<file path="config.mk">
export PLATFORM = asap7
export DESIGN_NAME = block_accumulator
export DESIGN_NICKNAME = d
export VERILOG_FILES = /design/src/rtl/block_accumulator.sv
export SDC_FILE = /design/constraint.sdc
export NUM_CORES = 1
export LEC_CHECK = 0
export BUFFER_PORTS_ARGS = -buffer_cell BUFx4_ASAP7_75t_R
export CAP_MARGIN = 30
export CORE_MARGIN = 3
export CORE_UTILIZATION = 45
export CORNER = TC
export CTS_BUF_LIST = BUFx8_ASAP7_75t_R
export DETAILED_ROUTE_END_ITERATION = 10
export PLACE_DENSITY = 0.72
export SETUP_SLACK_MARGIN = 50.0
export SLEW_MARGIN = 25
export SYNTH_ARGS = -nofsm -noshare
export SYNTH_HDL_FRONTEND = slang
export SYNTH_SLANG_ARGS = --single-unit
</file>
<file path="constraint.sdc">
# times in ps, capacitances in fF
create_clock -name clk -period 480 [get_ports clk]
set_input_delay 96 -clock clk [delete_from_list [all_inputs] [get_ports clk]]
set_output_delay 96 -clock clk [all_outputs]
set_load 2 [all_outputs]
</file>
<file path="src/rtl/block_accumulator.sv">
// block_accumulator
// Sums consecutive blocks of N = 2**DIV_LOG2 unsigned samples and presents each
// block sum through a single-entry valid/ready output register. Feeds the
// round-to-nearest divide-by-N stage, so the pair forms a block averager.
//
// Ports:
//   clk        in   clock, rising edge
//   reset      in   synchronous active-high reset
//   clear      in   synchronous discard of the partial block
//   din_valid  in   input sample valid
//   din_ready  out  sample accepted this cycle when din_valid is high
//   din        in   DATA_WIDTH unsigned sample
//   sum_valid  out  block sum held and valid
//   sum_ready  in   downstream accepts the sum
//   sum        out  SUM_WIDTH exact block sum
//   fill       out  samples in the current partial block, 0..N-1
module block_accumulator #(
    parameter int DIV_LOG2   = 3,
    parameter int DATA_WIDTH = 32,
    parameter int SUM_WIDTH  = DATA_WIDTH + DIV_LOG2
) (
    input  logic                  clk,
    input  logic                  reset,
    input  logic                  clear,
    input  logic                  din_valid,
    output logic                  din_ready,
    input  logic [DATA_WIDTH-1:0] din,
    output logic                  sum_valid,
    input  logic                  sum_ready,
    output logic [SUM_WIDTH-1:0]  sum,
    output logic [DIV_LOG2-1:0]   fill
);

    logic [SUM_WIDTH-1:0] acc_q, acc_d;
    logic [SUM_WIDTH-1:0] sum_q, sum_d;
    logic [DIV_LOG2-1:0]  fill_q, fill_d;
    logic                 sum_valid_q, sum_valid_d;

    logic                 last_slot;
    logic                 in_beat;
    logic [SUM_WIDTH-1:0] din_ext;
    logic [SUM_WIDTH-1:0] acc_plus;

    // fill counts modulo N, so the last slot of a block is the all-ones value.
    assign last_slot = (fill_q == {DIV_LOG2{1'b1}});

    // Only the closing sample of a block needs room in the output register.
    assign din_ready = !reset && (!last_slot || !sum_valid_q || sum_ready);
    assign in_beat   = din_valid && din_ready;

    assign din_ext  = {{DIV_LOG2{1'b0}}, din};
    assign acc_plus = acc_q + din_ext;

    always_comb begin
        acc_d       = acc_q;
        fill_d      = fill_q;
        sum_d       = sum_q;
        sum_valid_d = sum_valid_q;

        if (sum_valid_q && sum_ready) begin
            sum_valid_d = 1'b0;
        end

        if (clear) begin
            // A beat handshaking alongside clear is dropped on purpose.
            acc_d  = '0;
            fill_d = '0;
        end else if (in_beat) begin
            if (last_slot) begin
                // Reload after a same-cycle drain overrides the clear of sum_valid.
                sum_d       = acc_plus;
                sum_valid_d = 1'b1;
                acc_d       = '0;
                fill_d      = '0;
            end else begin
                acc_d  = acc_plus;
                fill_d = fill_q + {{(DIV_LOG2-1){1'b0}}, 1'b1};
            end
        end
    end

    always_ff @(posedge clk) begin
        if (reset) begin
            acc_q       <= '0;
            fill_q      <= '0;
            sum_q       <= '0;
            sum_valid_q <= 1'b0;
        end else begin
            acc_q       <= acc_d;
            fill_q      <= fill_d;
            sum_q       <= sum_d;
            sum_valid_q <= sum_valid_d;
        end
    end

    assign sum       = sum_q;
    assign sum_valid = sum_valid_q;
    assign fill      = fill_q;

endmodule
</file>
**Yosys cells after proc, flatten, opt, wreduce, memory -nomap -nowiden**

Cells that the tools add are included.

- Eq/ne operators: 1
- Reduce and logical (&&, ||, !) cells: 10
- $add $sub $neg: 2
- Multiplexer cells: 6
- Bitwise gates (word level): 1

Operator list:

| cell | count |
|---|---|
| $add A35 B32 Y35 | 1 |
| $mux W35 | 1 |
| $mux W1 | 4 |
| $add A3 B1 Y3 const B | 1 |
| $eq A3 B3 Y1 const B | 1 |
| $logic_and A1 B1 Y1 | 3 |
| $logic_not A1 Y1 | 3 |
| $mux W3 | 1 |
| $reduce_and A3 Y1 | 1 |
| $logic_or A1 B1 Y1 | 2 |
| $reduce_or A2 Y1 | 1 |
| $not A1 Y1 | 1 |

- Flip-flop bits (word level): 74
- Word-level logic and storage cells: 24
- Output and inout port bits: 40

**Logic depth before layout (Yosys ltp)**

Gate-level depths: netlist of the first run.

- Word-level depth: 8
- Mapped depth: 13
- Mapped depth without buffers: 13

**Worst setup path after synthesis of the first run**

OpenSTA, ideal clock, no wires.

- Path type: input-to-reg
- Start: in din[0]
- End: reg acc_q[30]
- Stages on the path: 12
- Data required time: 460.0 ps
- Path slack: 45.7 ps
- Arrival time: 414.3 ps
- Library setup time: 20.0 ps
- Buffers on the path: 0
- Cells stage by stage: AND2x2 > FAx1 > INVx1 > OA211x2 > OA31x2 > OA21x2 > OA21x2 > OA22x2 > AO31x2 > XOR2x2 > AND3x1 > AO21x1

- Longest elaborated chain between the ends: 2

Ends and longest elaborated chain:

| element | RTL line | source |
|---|---|---|
| start: declaration | 27 | `input logic [DATA_WIDTH-1:0] din,` |
| $add A35 B32 Y35 | 52 | `assign acc_plus = acc_q + din_ext;` |
| $mux W35 | 69 | `if (last_slot) begin` |
| end signal: assignment | 84 | `acc_q <= '0;` |
| end signal: assignment | 89 | `acc_q <= acc_d;` |
| end: declaration | 34 | `logic [SUM_WIDTH-1:0] acc_q, acc_d;` |

No other way between the ends.
A chain may end at the register's enable or synchronous reset.

**Worst setup path in the final report of the first run**

- Start: reg acc_q[0]
- End: reg acc_q[30]

- Longest elaborated chain between the ends: 2

Ends and longest elaborated chain:

| element | RTL line |
|---|---|
| $add A35 B32 Y35 | 52 |
| $mux W35 | 69 |

No other way between the ends.

==> run_results.csv, run 1 <==
group,metric,value,unit
route,ant_nets,0,
power,p_total,442,uW
sta,period_needed,419,ps
worst_setup_path,worstPathCellList,"INVx1, AND2x4, FAx1, INVx1, OA211x2, OA31x2, OA21x2, OA21x2, OA22x2, AO31x2, XOR2x2, AND3x1, AO21x1",
place,numPortBuffers,76,
route,viasPerCell,7.51,
floorplan,core_area,172,um^2
worst_setup_path,cp_num_buf_inv,2,
cts,hold_buffers,0,
route,vias,6213,
synthesis,async_flop_share,0,%
route,drt-total-wl,1960,um
floorplan,die-area,374,um^2
synthesis,ys_types,40,
route,drt_pass1_iterations,4,
floorplan,io_pins,77,
place,gp_congestion,0.610,
synthesis,yosysWarnings,1,
run,max_cap_viol_count,0,
hold_path,hold_class,"flip-flop to flip-flop",
outcome,status,"finished, final reports clean",
synthesis,synth_cells,654,
sta,slew_viol_final,0,
cts,h-tree-depth,3,
synthesis,ys_seq_area_share,27.0,%
power,power_density,4820,nW/um^2
worst_setup_path,cp_data_required_time,522,ps
global_route,grt_pass1_vias,5498,
cells_and_area,diodes,0,
power,irDropWorstVdd,0.00178,V
synthesis,syn-num-nets,692,
worst_setup_path,cp-start-kind,"flip-flop",
synthesis,yosys_most_used_dff,"DFFHQNx1",
global_route,grt_util_m3,11.4,%
sta,hold_slack,61.5,ps
place,dp_hpwl,1570,um
route,routed-wl-m4,229,um
cts,clock_sinks,74,
worst_setup_path,crit_path_top_delay_cell,"DFFHQNx1",
sta,slew_headroom,60.5,%
global_route,grt_pass1_wl,2950,um
cts,clk_latency,55,ps
cts,cts_tree,"done",
floorplan,row_count,48,
floorplan,start_util,46.5,%
global_route,busiest_layer,"M2",
route,wl_m3,865,um
sta,setup_tns,0,ps
worst_setup_path,path_delay_family,"compound AO/OA/AOI/OAI gates",
global_route,grt_max_degree,28,
route,first_iter_violations,166,
synthesis,postSynthAreaPerCell,0.122,um^2
sta,setup_viol_count_final,0,
sta,worst_pin_slew,126,ps
sta,finalHoldViolations,0,
worst_setup_path,worstPathArrival,461,ps
global_route,grt_remaining_overflow,0,
floorplan,die-width,19.3,um
cells_and_area,layout-drive-gt1-share,45.3,%
cells_and_area,seqCellArea,21.6,um^2
cells_and_area,utilization,53.3,%
power,p_leak,92.3,nW
route,drc,0,
global_route,use_m4,2.18,%
worst_setup_path,slowest_delay,55,ps
sta,finalCritPeriodShare,87.2,%
cells_and_area,synthToLayoutAreaGrowth,14.7,%
cts,cts_buffers,9,
route,m2_length,759,um
cts,post_cts_resized,0,
cells_and_area,fillers,896,
synthesis,synth-seq-cells,74,
cts,cts.path.max_buffers,2,
global_route,grtUsageTotal,6.23,%
cells_and_area,nets,764,
cts,clkTransAtPathRegs,17,ps
floorplan,die_h,19.3,um
global_route,grt_util_m2,14.1,%
worst_setup_path,end_kind,"flip-flop",
synthesis,syn_area,80.0,um^2
worst_setup_path,critPathKind,"flip-flop to flip-flop",
worst_setup_path,crit_fanout,4,
cts,cts_root_buf,"BUFx8",
sta,fmax,2390,MHz
sta,rsz0062_at_grt,"false",
sta,clock-skew-final,3.20,ps
cells_and_area,multi_input_area,52.9,um^2
route,wl_per_cell,2.37,um
==> cell type report <==
class | count | share of cell area (%)
clock buffer | 9 | 1.72
tap | 96 | 3.05
sequential | 74 | 23.5
clock inverter | 7 | 0.603
timing repair buffer | 87 | 9.56
multi-input combinational | 471 | 57.6
inverter | 83 | 3.99
==> kinds of logic (layout without fill, tap and decap cells) <==
kind of cell | Yosys count | in the layout | share of synthesized area [%]
AO/OA/AOI/OAI | 183 | 183 | 26.3
flip-flops | 74 | 74 | 27.0
buffers and inverters | 109 | 186 | 7.07
XOR/XNOR | 72 | 72 | 14.5
AND/OR/NAND/NOR | 201 | 201 | 22.6
adder cells (fa/ha/maj) | 15 | 15 | 2.55
==> worst paths after layout <==
| check | slack (ps) | from | depth (start not counted) | endpoint |
|---|---|---|---|---|
| setup / recovery | 61 | acc_q[0] | 13 | acc_q[30] |
| hold / removal | 62 | acc_q[26] | 1 | acc_q[26] |
| setup reg to reg | 61 | acc_q[0] | 13 | acc_q[30] |
| hold reg to reg | 62 | acc_q[26] | 1 | acc_q[26] |
==> layer usage <==
layer  share of wire [%]  up-vias
M1                     -     2389
M2                    39     3355
M3                    44      413
M4                    12       56
M5                   5.5        0
M6                     0        0
M7                     0        -
==> per-stage QoR <==
| stage | setup WS (ps) | cells | cell area (um^2) |
|---|---|---|---|
| after floorplan | 52.7 | 654 | 80.1 |
| after global placement | 12.6 | 809 | 89.5 |
| after detailed placement | 4.76 | 809 | 89.5 |
| after CTS | 57.3 | 826 | 91.7 |
| after global routing | 49.9 | 827 | 91.8 |
| final | 61.2 | 827 | 91.8 |
==> layout by cell type, fill, tap and decap left out, drive strengths merged, types with 16 or more instances in the layout <==
master	instances
AND2	59
AND3	34
AO21	55
AO22	23
BUF	96
DFFHQN	74
INV	90
NAND2	28
NOR2	17
OA21	17
OA211	37
OAI21	16
OR2	19
OR3	27
XNOR2	48
XOR2	24
==> cell usage after synthesis, types with 3 or more instances <==
cell	n	area share (%)
XNOR2x1	3	0.66
AO32x1	7	1.0
MAJx2	14	2.3
AO21x1	52	5.7
OA21x2	17	2.2
AND4x1	8	1.0
NOR2x1	17	1.9
DFFHQNx1	74	27
OA211x2	37	5.4
OR2x2	19	2.1
OAI21x1	16	2.3
AOI21x1	6	0.87
AND2x2	59	6.4
INVx1	81	4.4
AO221x1	7	1.3
OA31x2	3	0.82
XOR2x2	24	4.8
BUFx2	23	2.1
OR3x1	27	3.0
NAND2x1	28	3.1
AND3x1	34	3.7
AO22x1	23	3.8
OR4x1	3	0.38
AO21x2	3	0.38
XNOR2x2	45	9.0
OAI22x1	4	0.73
==> sequential cells by signal, summed over array words and instances (netlist names) <==
| register | cells |
|---|---|
| fill | 3 |
| sum | 35 |
| acc_q | 35 |
| sum_valid | 1 |
==> repair_timing <==
item / in CTS / in global routing
setup buffers: 1 / 1
endpoints found under the setup margin: 1 / 2
hold endpoints to repair: 0 / 0
pin swaps: 0 / 1
==> power by group <==
| part | internal (mW) | switching [mW] | total (mW) |
|---|---|---|---|
| combinational | 0.0542 | 0.0522 | 0.106 |
| clock | 0.0701 | 0.0744 | 0.144 |
| sequential | 0.188 | 0.00324 | 0.191 |
Power figures use the tool's default switching activity.
==> inputs of run 2 (changes only) <==
--- a/config.mk
+++ b/config.mk
@@ -8,11 +8,11 @@
 export BUFFER_PORTS_ARGS = -buffer_cell BUFx4_ASAP7_75t_R
 export CAP_MARGIN = 30
 export CORE_MARGIN = 3
-export CORE_UTILIZATION = 45
+export CORE_UTILIZATION = 50
 export CORNER = TC
 export CTS_BUF_LIST = BUFx8_ASAP7_75t_R
 export DETAILED_ROUTE_END_ITERATION = 10
-export PLACE_DENSITY = 0.72
+export PLACE_DENSITY = 0.78
 export SETUP_SLACK_MARGIN = 50.0
 export SLEW_MARGIN = 25
 export SYNTH_ARGS = -nofsm -noshare
==> run_results.csv, run 2 (same netlist as run 1, synthesis figures left out) <==
group,metric,value,unit
outcome,status,"finished, final reports clean",
global_route,grt_pass1_vias,5568,
cells_and_area,final_common_cell,"INVx1",
sta,setup_tns,0,ps
route,m2_length,726,um
floorplan,start_util,52.4,%
power,irDropWorstVdd,0.00159,V
cts,clk_latency,55,ps
place,place_area,89.3,um^2
place,numPortBuffers,76,
worst_setup_path,crit_path_top_delay_cell,"DFFHQNx1",
worst_setup_path,end_kind,"flip-flop",
power,clkPwrFrac,33.7,%
floorplan,row_count,45,
worst_setup_path,critPathKind,"flip-flop to flip-flop",
sta,setup_viol_count_final,0,
global_route,grtUsageTotal,6.55,%
hold_path,worstHoldEndpoint,"acc_q[15]",
sta,fmax,2400,MHz
cts,clkTransAtPathRegs,17,ps
floorplan,io_pins,77,
route,drc,0,
run,max_cap_viol_count,0,
cts,cts_tree,"done",
power,p_leak,92.6,nW
worst_setup_path,cp-start-kind,"flip-flop",
route,wl_per_cell,2.32,um
global_route,grt_remaining_overflow,0,
route,wl_m3,824,um
worst_setup_path,r2r_start,"acc_q[0]",
place,place_ws,3.93,ps
cts,cts.path.max_buffers,2,
hold_path,hold_depth,1,
hold_path,hold_start,"acc_q[15]",
cts,h-tree-depth,3,
power,p_total,448,uW
route,routed-wl-m4,252,um
floorplan,die-width,18.7,um
power,seq_power_share,42.7,%
route,drt-total-wl,1900,um
cells_and_area,synthToLayoutAreaGrowth,14.6,%
place,gp_congestion,0.623,
worst_setup_path,rr_worst_depth,13,
cells_and_area,layout-drive-gt1-share,45.6,%
route,first_iter_violations,148,
sta,slew_viol_final,0,
power,p_sw_share,28.9,%
worst_setup_path,worstPathCellList,"INVx2, AND2x4, FAx1, INVx1, OA211x2, OA31x2, OA21x2, OA21x2, OA22x2, AO31x2, XOR2x2, AND3x1, AO21x1",
power,pwr-share-comb,23.6,%
global_route,grt_pass1_wl,2920,um
worst_setup_path,r2r-end,"acc_q[30]",
route,drt_pass1_iterations,4,
cts,cts_buffers,9,
cts,clock_sinks,74,
power,power_switching,129,uW
floorplan,die-area,348,um^2
worst_setup_path,ff2ff_setup_slack,63,ps
sta,rsz0062_at_grt,"false",
sta,period_needed,417,ps
worst_setup_path,cp_data_required_time,523,ps
cells_and_area,finish.instance_area,91.8,um^2
power,p_int,319,uW
worst_setup_path,crit_fanout,4,
sta,slew_headroom,58.2,%
sta,finalCritPeriodShare,86.9,%
worst_setup_path,path_common_cell,"OA21x2",
route,vias,6208,
hold_path,hold_class,"flip-flop to flip-flop",
floorplan,die_h,18.7,um
power,power_density,4880,nW/um^2
route,ant_nets,0,
route,viasPerCell,7.56,
cts,cts_root_buf,"BUFx8",
floorplan,core_area,153,um^2
cells_and_area,nets,764,
place,dp_hpwl,1520,um
cells_and_area,diodes,0,
sta,worst_pin_slew,134,ps
cells_and_area,utilization,60.0,%
sta,finalHoldViolations,0,
sta,fin_ws,62.8,ps
cells_and_area,final_cell_mix,"INVx1, BUFx4, DFFHQNx1",
worst_setup_path,slowest_delay,59,ps
cts,hold_buffers,0,
worst_setup_path,worstPathArrival,460,ps
sta,clock-skew-final,3.45,ps
global_route,grt_max_degree,28,
-- run 2: cell count changes in the layout (fill, tap and decap cells not counted), sizes merged --
cell	previous run	this run
INV	90	89
BUF	96	97
-- run 2: worst max-delay path by stage --
stage,slack (ps),depth (start not counted),start,end
2_1_floorplan,53,12,din[0],acc_q[30]
3_3_place_gp,13,13,din[0],acc_q[30]
3_5_place_dp,4,13,din[0],acc_q[30]
4_1_cts,57,13,acc_q[0],acc_q[30]
5_1_grt,52,13,acc_q[0],acc_q[30]
6_report,63,13,acc_q[0],acc_q[30]
-- run 2: power groups by stage --
| stage | sequential (mW) | combinational [mW] | clock [mW] |
|---|---|---|---|
| after detailed placement | 0.198 | 0.105 | 0 |
| after CTS | 0.191 | 0.105 | 0.153 |
| after global routing | 0.191 | 0.110 | 0.158 |
| after global placement | 0.198 | 0.104 | 0 |
| after floorplan | 0.197 | 0.0831 | 0 |
| final | 0.191 | 0.106 | 0.151 |
-- run 2: timing repair --
action / in CTS / in global routing
pin swaps: 0 / 1
gates resized for setup: 0 / 1
endpoints found under the setup margin: 1 / 3
gates cloned: 0 / 0
setup buffers: 1 / 1
-- run 2: stage by stage --
step           cells  hold WS [ps]
2_1_floorplan    654          56.7
3_5_place_dp     803          60.7
6_report         821          60.4
3_3_place_gp     803          59.1
4_1_cts          820          60.9
5_1_grt          821          61.6
-- run 2: worst max-delay path, delay by kind of cell (launching register included) --
family | cells | cell delay (ps)
compound gates | 7 | 200
xor+xnor | 1 | 35
fa+ha+maj | 1 | 27
buf+inv | 2 | 35
flops | 1 | 59
simple gates | 2 | 47
-- run 2: routing by layer --
| layer | share of wire [%] | track usage (%) | up-vias |
|---|---|---|---|
| M1 | - | - | 2389 |
| M2 | 38 | 15.3 | 3311 |
| M3 | 43 | 11.7 | 444 |
| M4 | 13 | 2.40 | 64 |
| M5 | 5.2 | 2.62 | 0 |
| M6 | 0 | 0 | 0 |
| M7 | 0 | 0 | - |
-- run 2: layout make-up --
| class | instances | area (um^2) |
|---|---|---|
| Fill cell | 795 | 61.1 |
| Inverter | 83 | 3.67 |
| Sequential cell | 74 | 21.6 |
| Timing Repair Buffer | 87 | 8.78 |
| Multi-Input combinational cell | 471 | 52.9 |
| Clock buffer | 10 | 1.75 |
| Tap cell | 90 | 2.62 |
| Clock inverter | 6 | 0.496 |
==> inputs of run 3 (changes only) <==
--- a/config.mk
+++ b/config.mk
@@ -7,6 +7,7 @@
 export LEC_CHECK = 0
 export BUFFER_PORTS_ARGS = -buffer_cell BUFx4_ASAP7_75t_R
 export CAP_MARGIN = 30
+export CORE_ASPECT_RATIO = 1.75
 export CORE_MARGIN = 3
 export CORE_UTILIZATION = 50
 export CORNER = TC
==> constraint.sdc (replaced) <==
# times in ps, capacitances in fF
create_clock -name clk -period 480 [get_ports clk]
set_input_delay 144 -clock clk [delete_from_list [all_inputs] [get_ports clk]]
set_output_delay 144 -clock clk [all_outputs]
set_load 2 [all_outputs]
==> run_results.csv, run 3 (same netlist as run 1, synthesis figures left out) <==
group,metric,value,unit
power,p_leak,96.3,nW
cells_and_area,final_cell_mix,"INVx1, BUFx4, DFFHQNx1",
sta,rsz0062_at_grt,"true",
worst_setup_path,crit_fanout,3,
power,seq_power_share,42.7,%
global_route,grt_remaining_overflow,0,
hold_path,hold_class,"flip-flop to flip-flop",
power,pwr-share-comb,24.8,%
global_route,grtUsageTotal,6.75,%
worst_setup_path,startpoint,"din[0]",
route,wl_per_cell,2.32,um
sta,setup_viol_count_final,0,
worst_setup_path,r2r_start,"acc_q[0]",
worst_setup_path,end_kind,"flip-flop",
cts,clk_latency,55,ps
sta,period_needed,437,ps
cells_and_area,layout-drive-gt1-share,47.0,%
cells_and_area,final_common_cell,"INVx1",
worst_setup_path,rr_worst_depth,13,
power,power_density,4730,nW/um^2
route,viasPerCell,7.22,
global_route,grt_pass1_vias,6182,
place,place_ws,-36.2,ps
route,drc,0,
worst_setup_path,critPathKind,"input pin to flip-flop",
floorplan,row_count,61,
cells_and_area,diodes,0,
global_route,grt_pass1_wl,3110,um
floorplan,die_h,22.7,um
power,clkPwrFrac,32.5,%
place,gp_congestion,0.611,
global_route,grt_max_degree,32,
worst_setup_path,r2r-end,"acc_q[30]",
floorplan,io_pins,77,
worst_setup_path,crit_path_top_delay_cell,"OA211x2",
sta,finalHoldViolations,0,
route,first_iter_violations,145,
sta,fmax,2290,MHz
sta,clock-skew-final,3.34,ps
cells_and_area,nets,786,
worst_setup_path,ff2ff_setup_slack,55,ps
power,p_total,448,uW
power,power_switching,128,uW
sta,slew_viol_final,0,
route,drt-total-wl,2030,um
sta,worst_pin_slew,161,ps
cts,cts.path.max_buffers,2,
cts,cts_root_buf,"BUFx8",
worst_setup_path,crit_end,"acc_q[30]",
floorplan,core_area,157,um^2
cts,cts_buffers,9,
floorplan,start_util,51.1,%
worst_setup_path,worstPathCellList,"BUFx12f, AND2x4, FAx1, INVx1, OA211x2, OA31x2, OA21x2, OA21x2, OA22x2, AO31x2, XOR2x2, AND3x1, AO21x1",
floorplan,die-area,354,um^2
cts,clock_sinks,74,
worst_setup_path,path_common_cell,"OA21x2",
cts,clkTransAtPathRegs,16,ps
place,numPortBuffers,76,
worst_setup_path,cp_data_required_time,522,ps
worst_setup_path,worstPathArrival,479,ps
run,max_cap_viol_count,0,
sta,fin_ws,42.8,ps
power,p_int,320,uW
sta,finalCritPeriodShare,91.1,%
route,drt_pass1_iterations,5,
worst_setup_path,cp-start-kind,"input pin",
outcome,status,"finished, final reports clean",
route,vias,6321,
power,irDropWorstVdd,0.00217,V
sta,slew_headroom,49.7,%
route,ant_nets,0,
worst_setup_path,slowest_delay,45,ps
cts,cts_tree,"done",
place,dp_hpwl,1640,um
power,p_sw_share,28.6,%
cts,hold_buffers,0,
cts,h-tree-depth,3,
floorplan,die-width,15.6,um
cells_and_area,synthToLayoutAreaGrowth,18.5,%
-- run 3: changes by cell type in the layout (fill, tap and decap cells not counted), sizes merged --
| cell | previous run | this run |
|---|---|---|
| BUF | 97 | 119 |
-- run 3: per-stage QoR --
step / TNS, ps / hold slack [ps] / cells / cell area [um^2] / util [%]
6_report: 0 / 60.7 / 875 / 94.8 / 60.6
5_1_grt: 0 / 64.1 / 875 / 94.8 / 60.6
4_1_cts: 0 / 61.1 / 873 / 94.7 / 60.5
3_5_place_dp: -224 / 60.8 / 854 / 92.1 / 58.8
3_3_place_gp: -207 / 59.9 / 854 / 92.1 / 58.8
2_1_floorplan: 0 / 56.7 / 654 / 80.4 / -
-- run 3: worst min-delay path by stage --
stage                           end  slack [ps]  cells past startpoint  startpoint
after CTS                 acc_q[15]          61                      1   acc_q[15]
after detailed placement  acc_q[15]          61                      1   acc_q[15]
after floorplan           acc_q[26]          57                      1   acc_q[26]
final                     acc_q[15]          61                      1   acc_q[15]
after global placement    acc_q[15]          60                      1   acc_q[15]
after global routing      acc_q[15]          64                      1   acc_q[15]
-- run 3: repair_timing --
action                                  CTS  global route
pin swaps                                 8             9
endpoints found under the setup margin   12             6
setup buffers                             3             2
gates resized for setup                   3             0
-- run 3: worst max-delay path: cells and delay by family --
family | cells | cell delay, ps
xor gates and xnor gates | 1 | 35
adders and majority gates | 1 | 26
buffers and inverters | 2 | 33
and+or+nand+nor | 2 | 43
AOI/OAI and AO/OA | 7 | 196
-- run 3: area by class of cell --
cell class	count	area (um^2)
fillers	834	61.7
multi-input cells	471	53.0
flip-flops and latches	74	21.6
repair buffers	109	10.9
inverters	83	3.66
well taps	122	3.56
clock buffers	10	1.75
clock inverters	6	0.394
-- run 3: power groups by stage --
stage / logic (mW) / registers, mW / clock network [mW]
2_1_floorplan: 0.0838 / 0.197 / 0
3_3_place_gp: 0.108 / 0.198 / 0
3_5_place_dp: 0.109 / 0.198 / 0
4_1_cts: 0.110 / 0.192 / 0.147
5_1_grt: 0.115 / 0.192 / 0.151
6_report: 0.111 / 0.191 / 0.146
-- run 3: metal layers --
| metal | GRT usage, % | routed length (um) |
|---|---|---|
| M2 | 10.9 | 588 |
| M3 | 15.4 | 1080 |
| M5 | 3.91 | 170 |
| M6 | 0 | 1 |
| M4 | 2.06 | 173 |
| M7 | 0.626 | 21 |
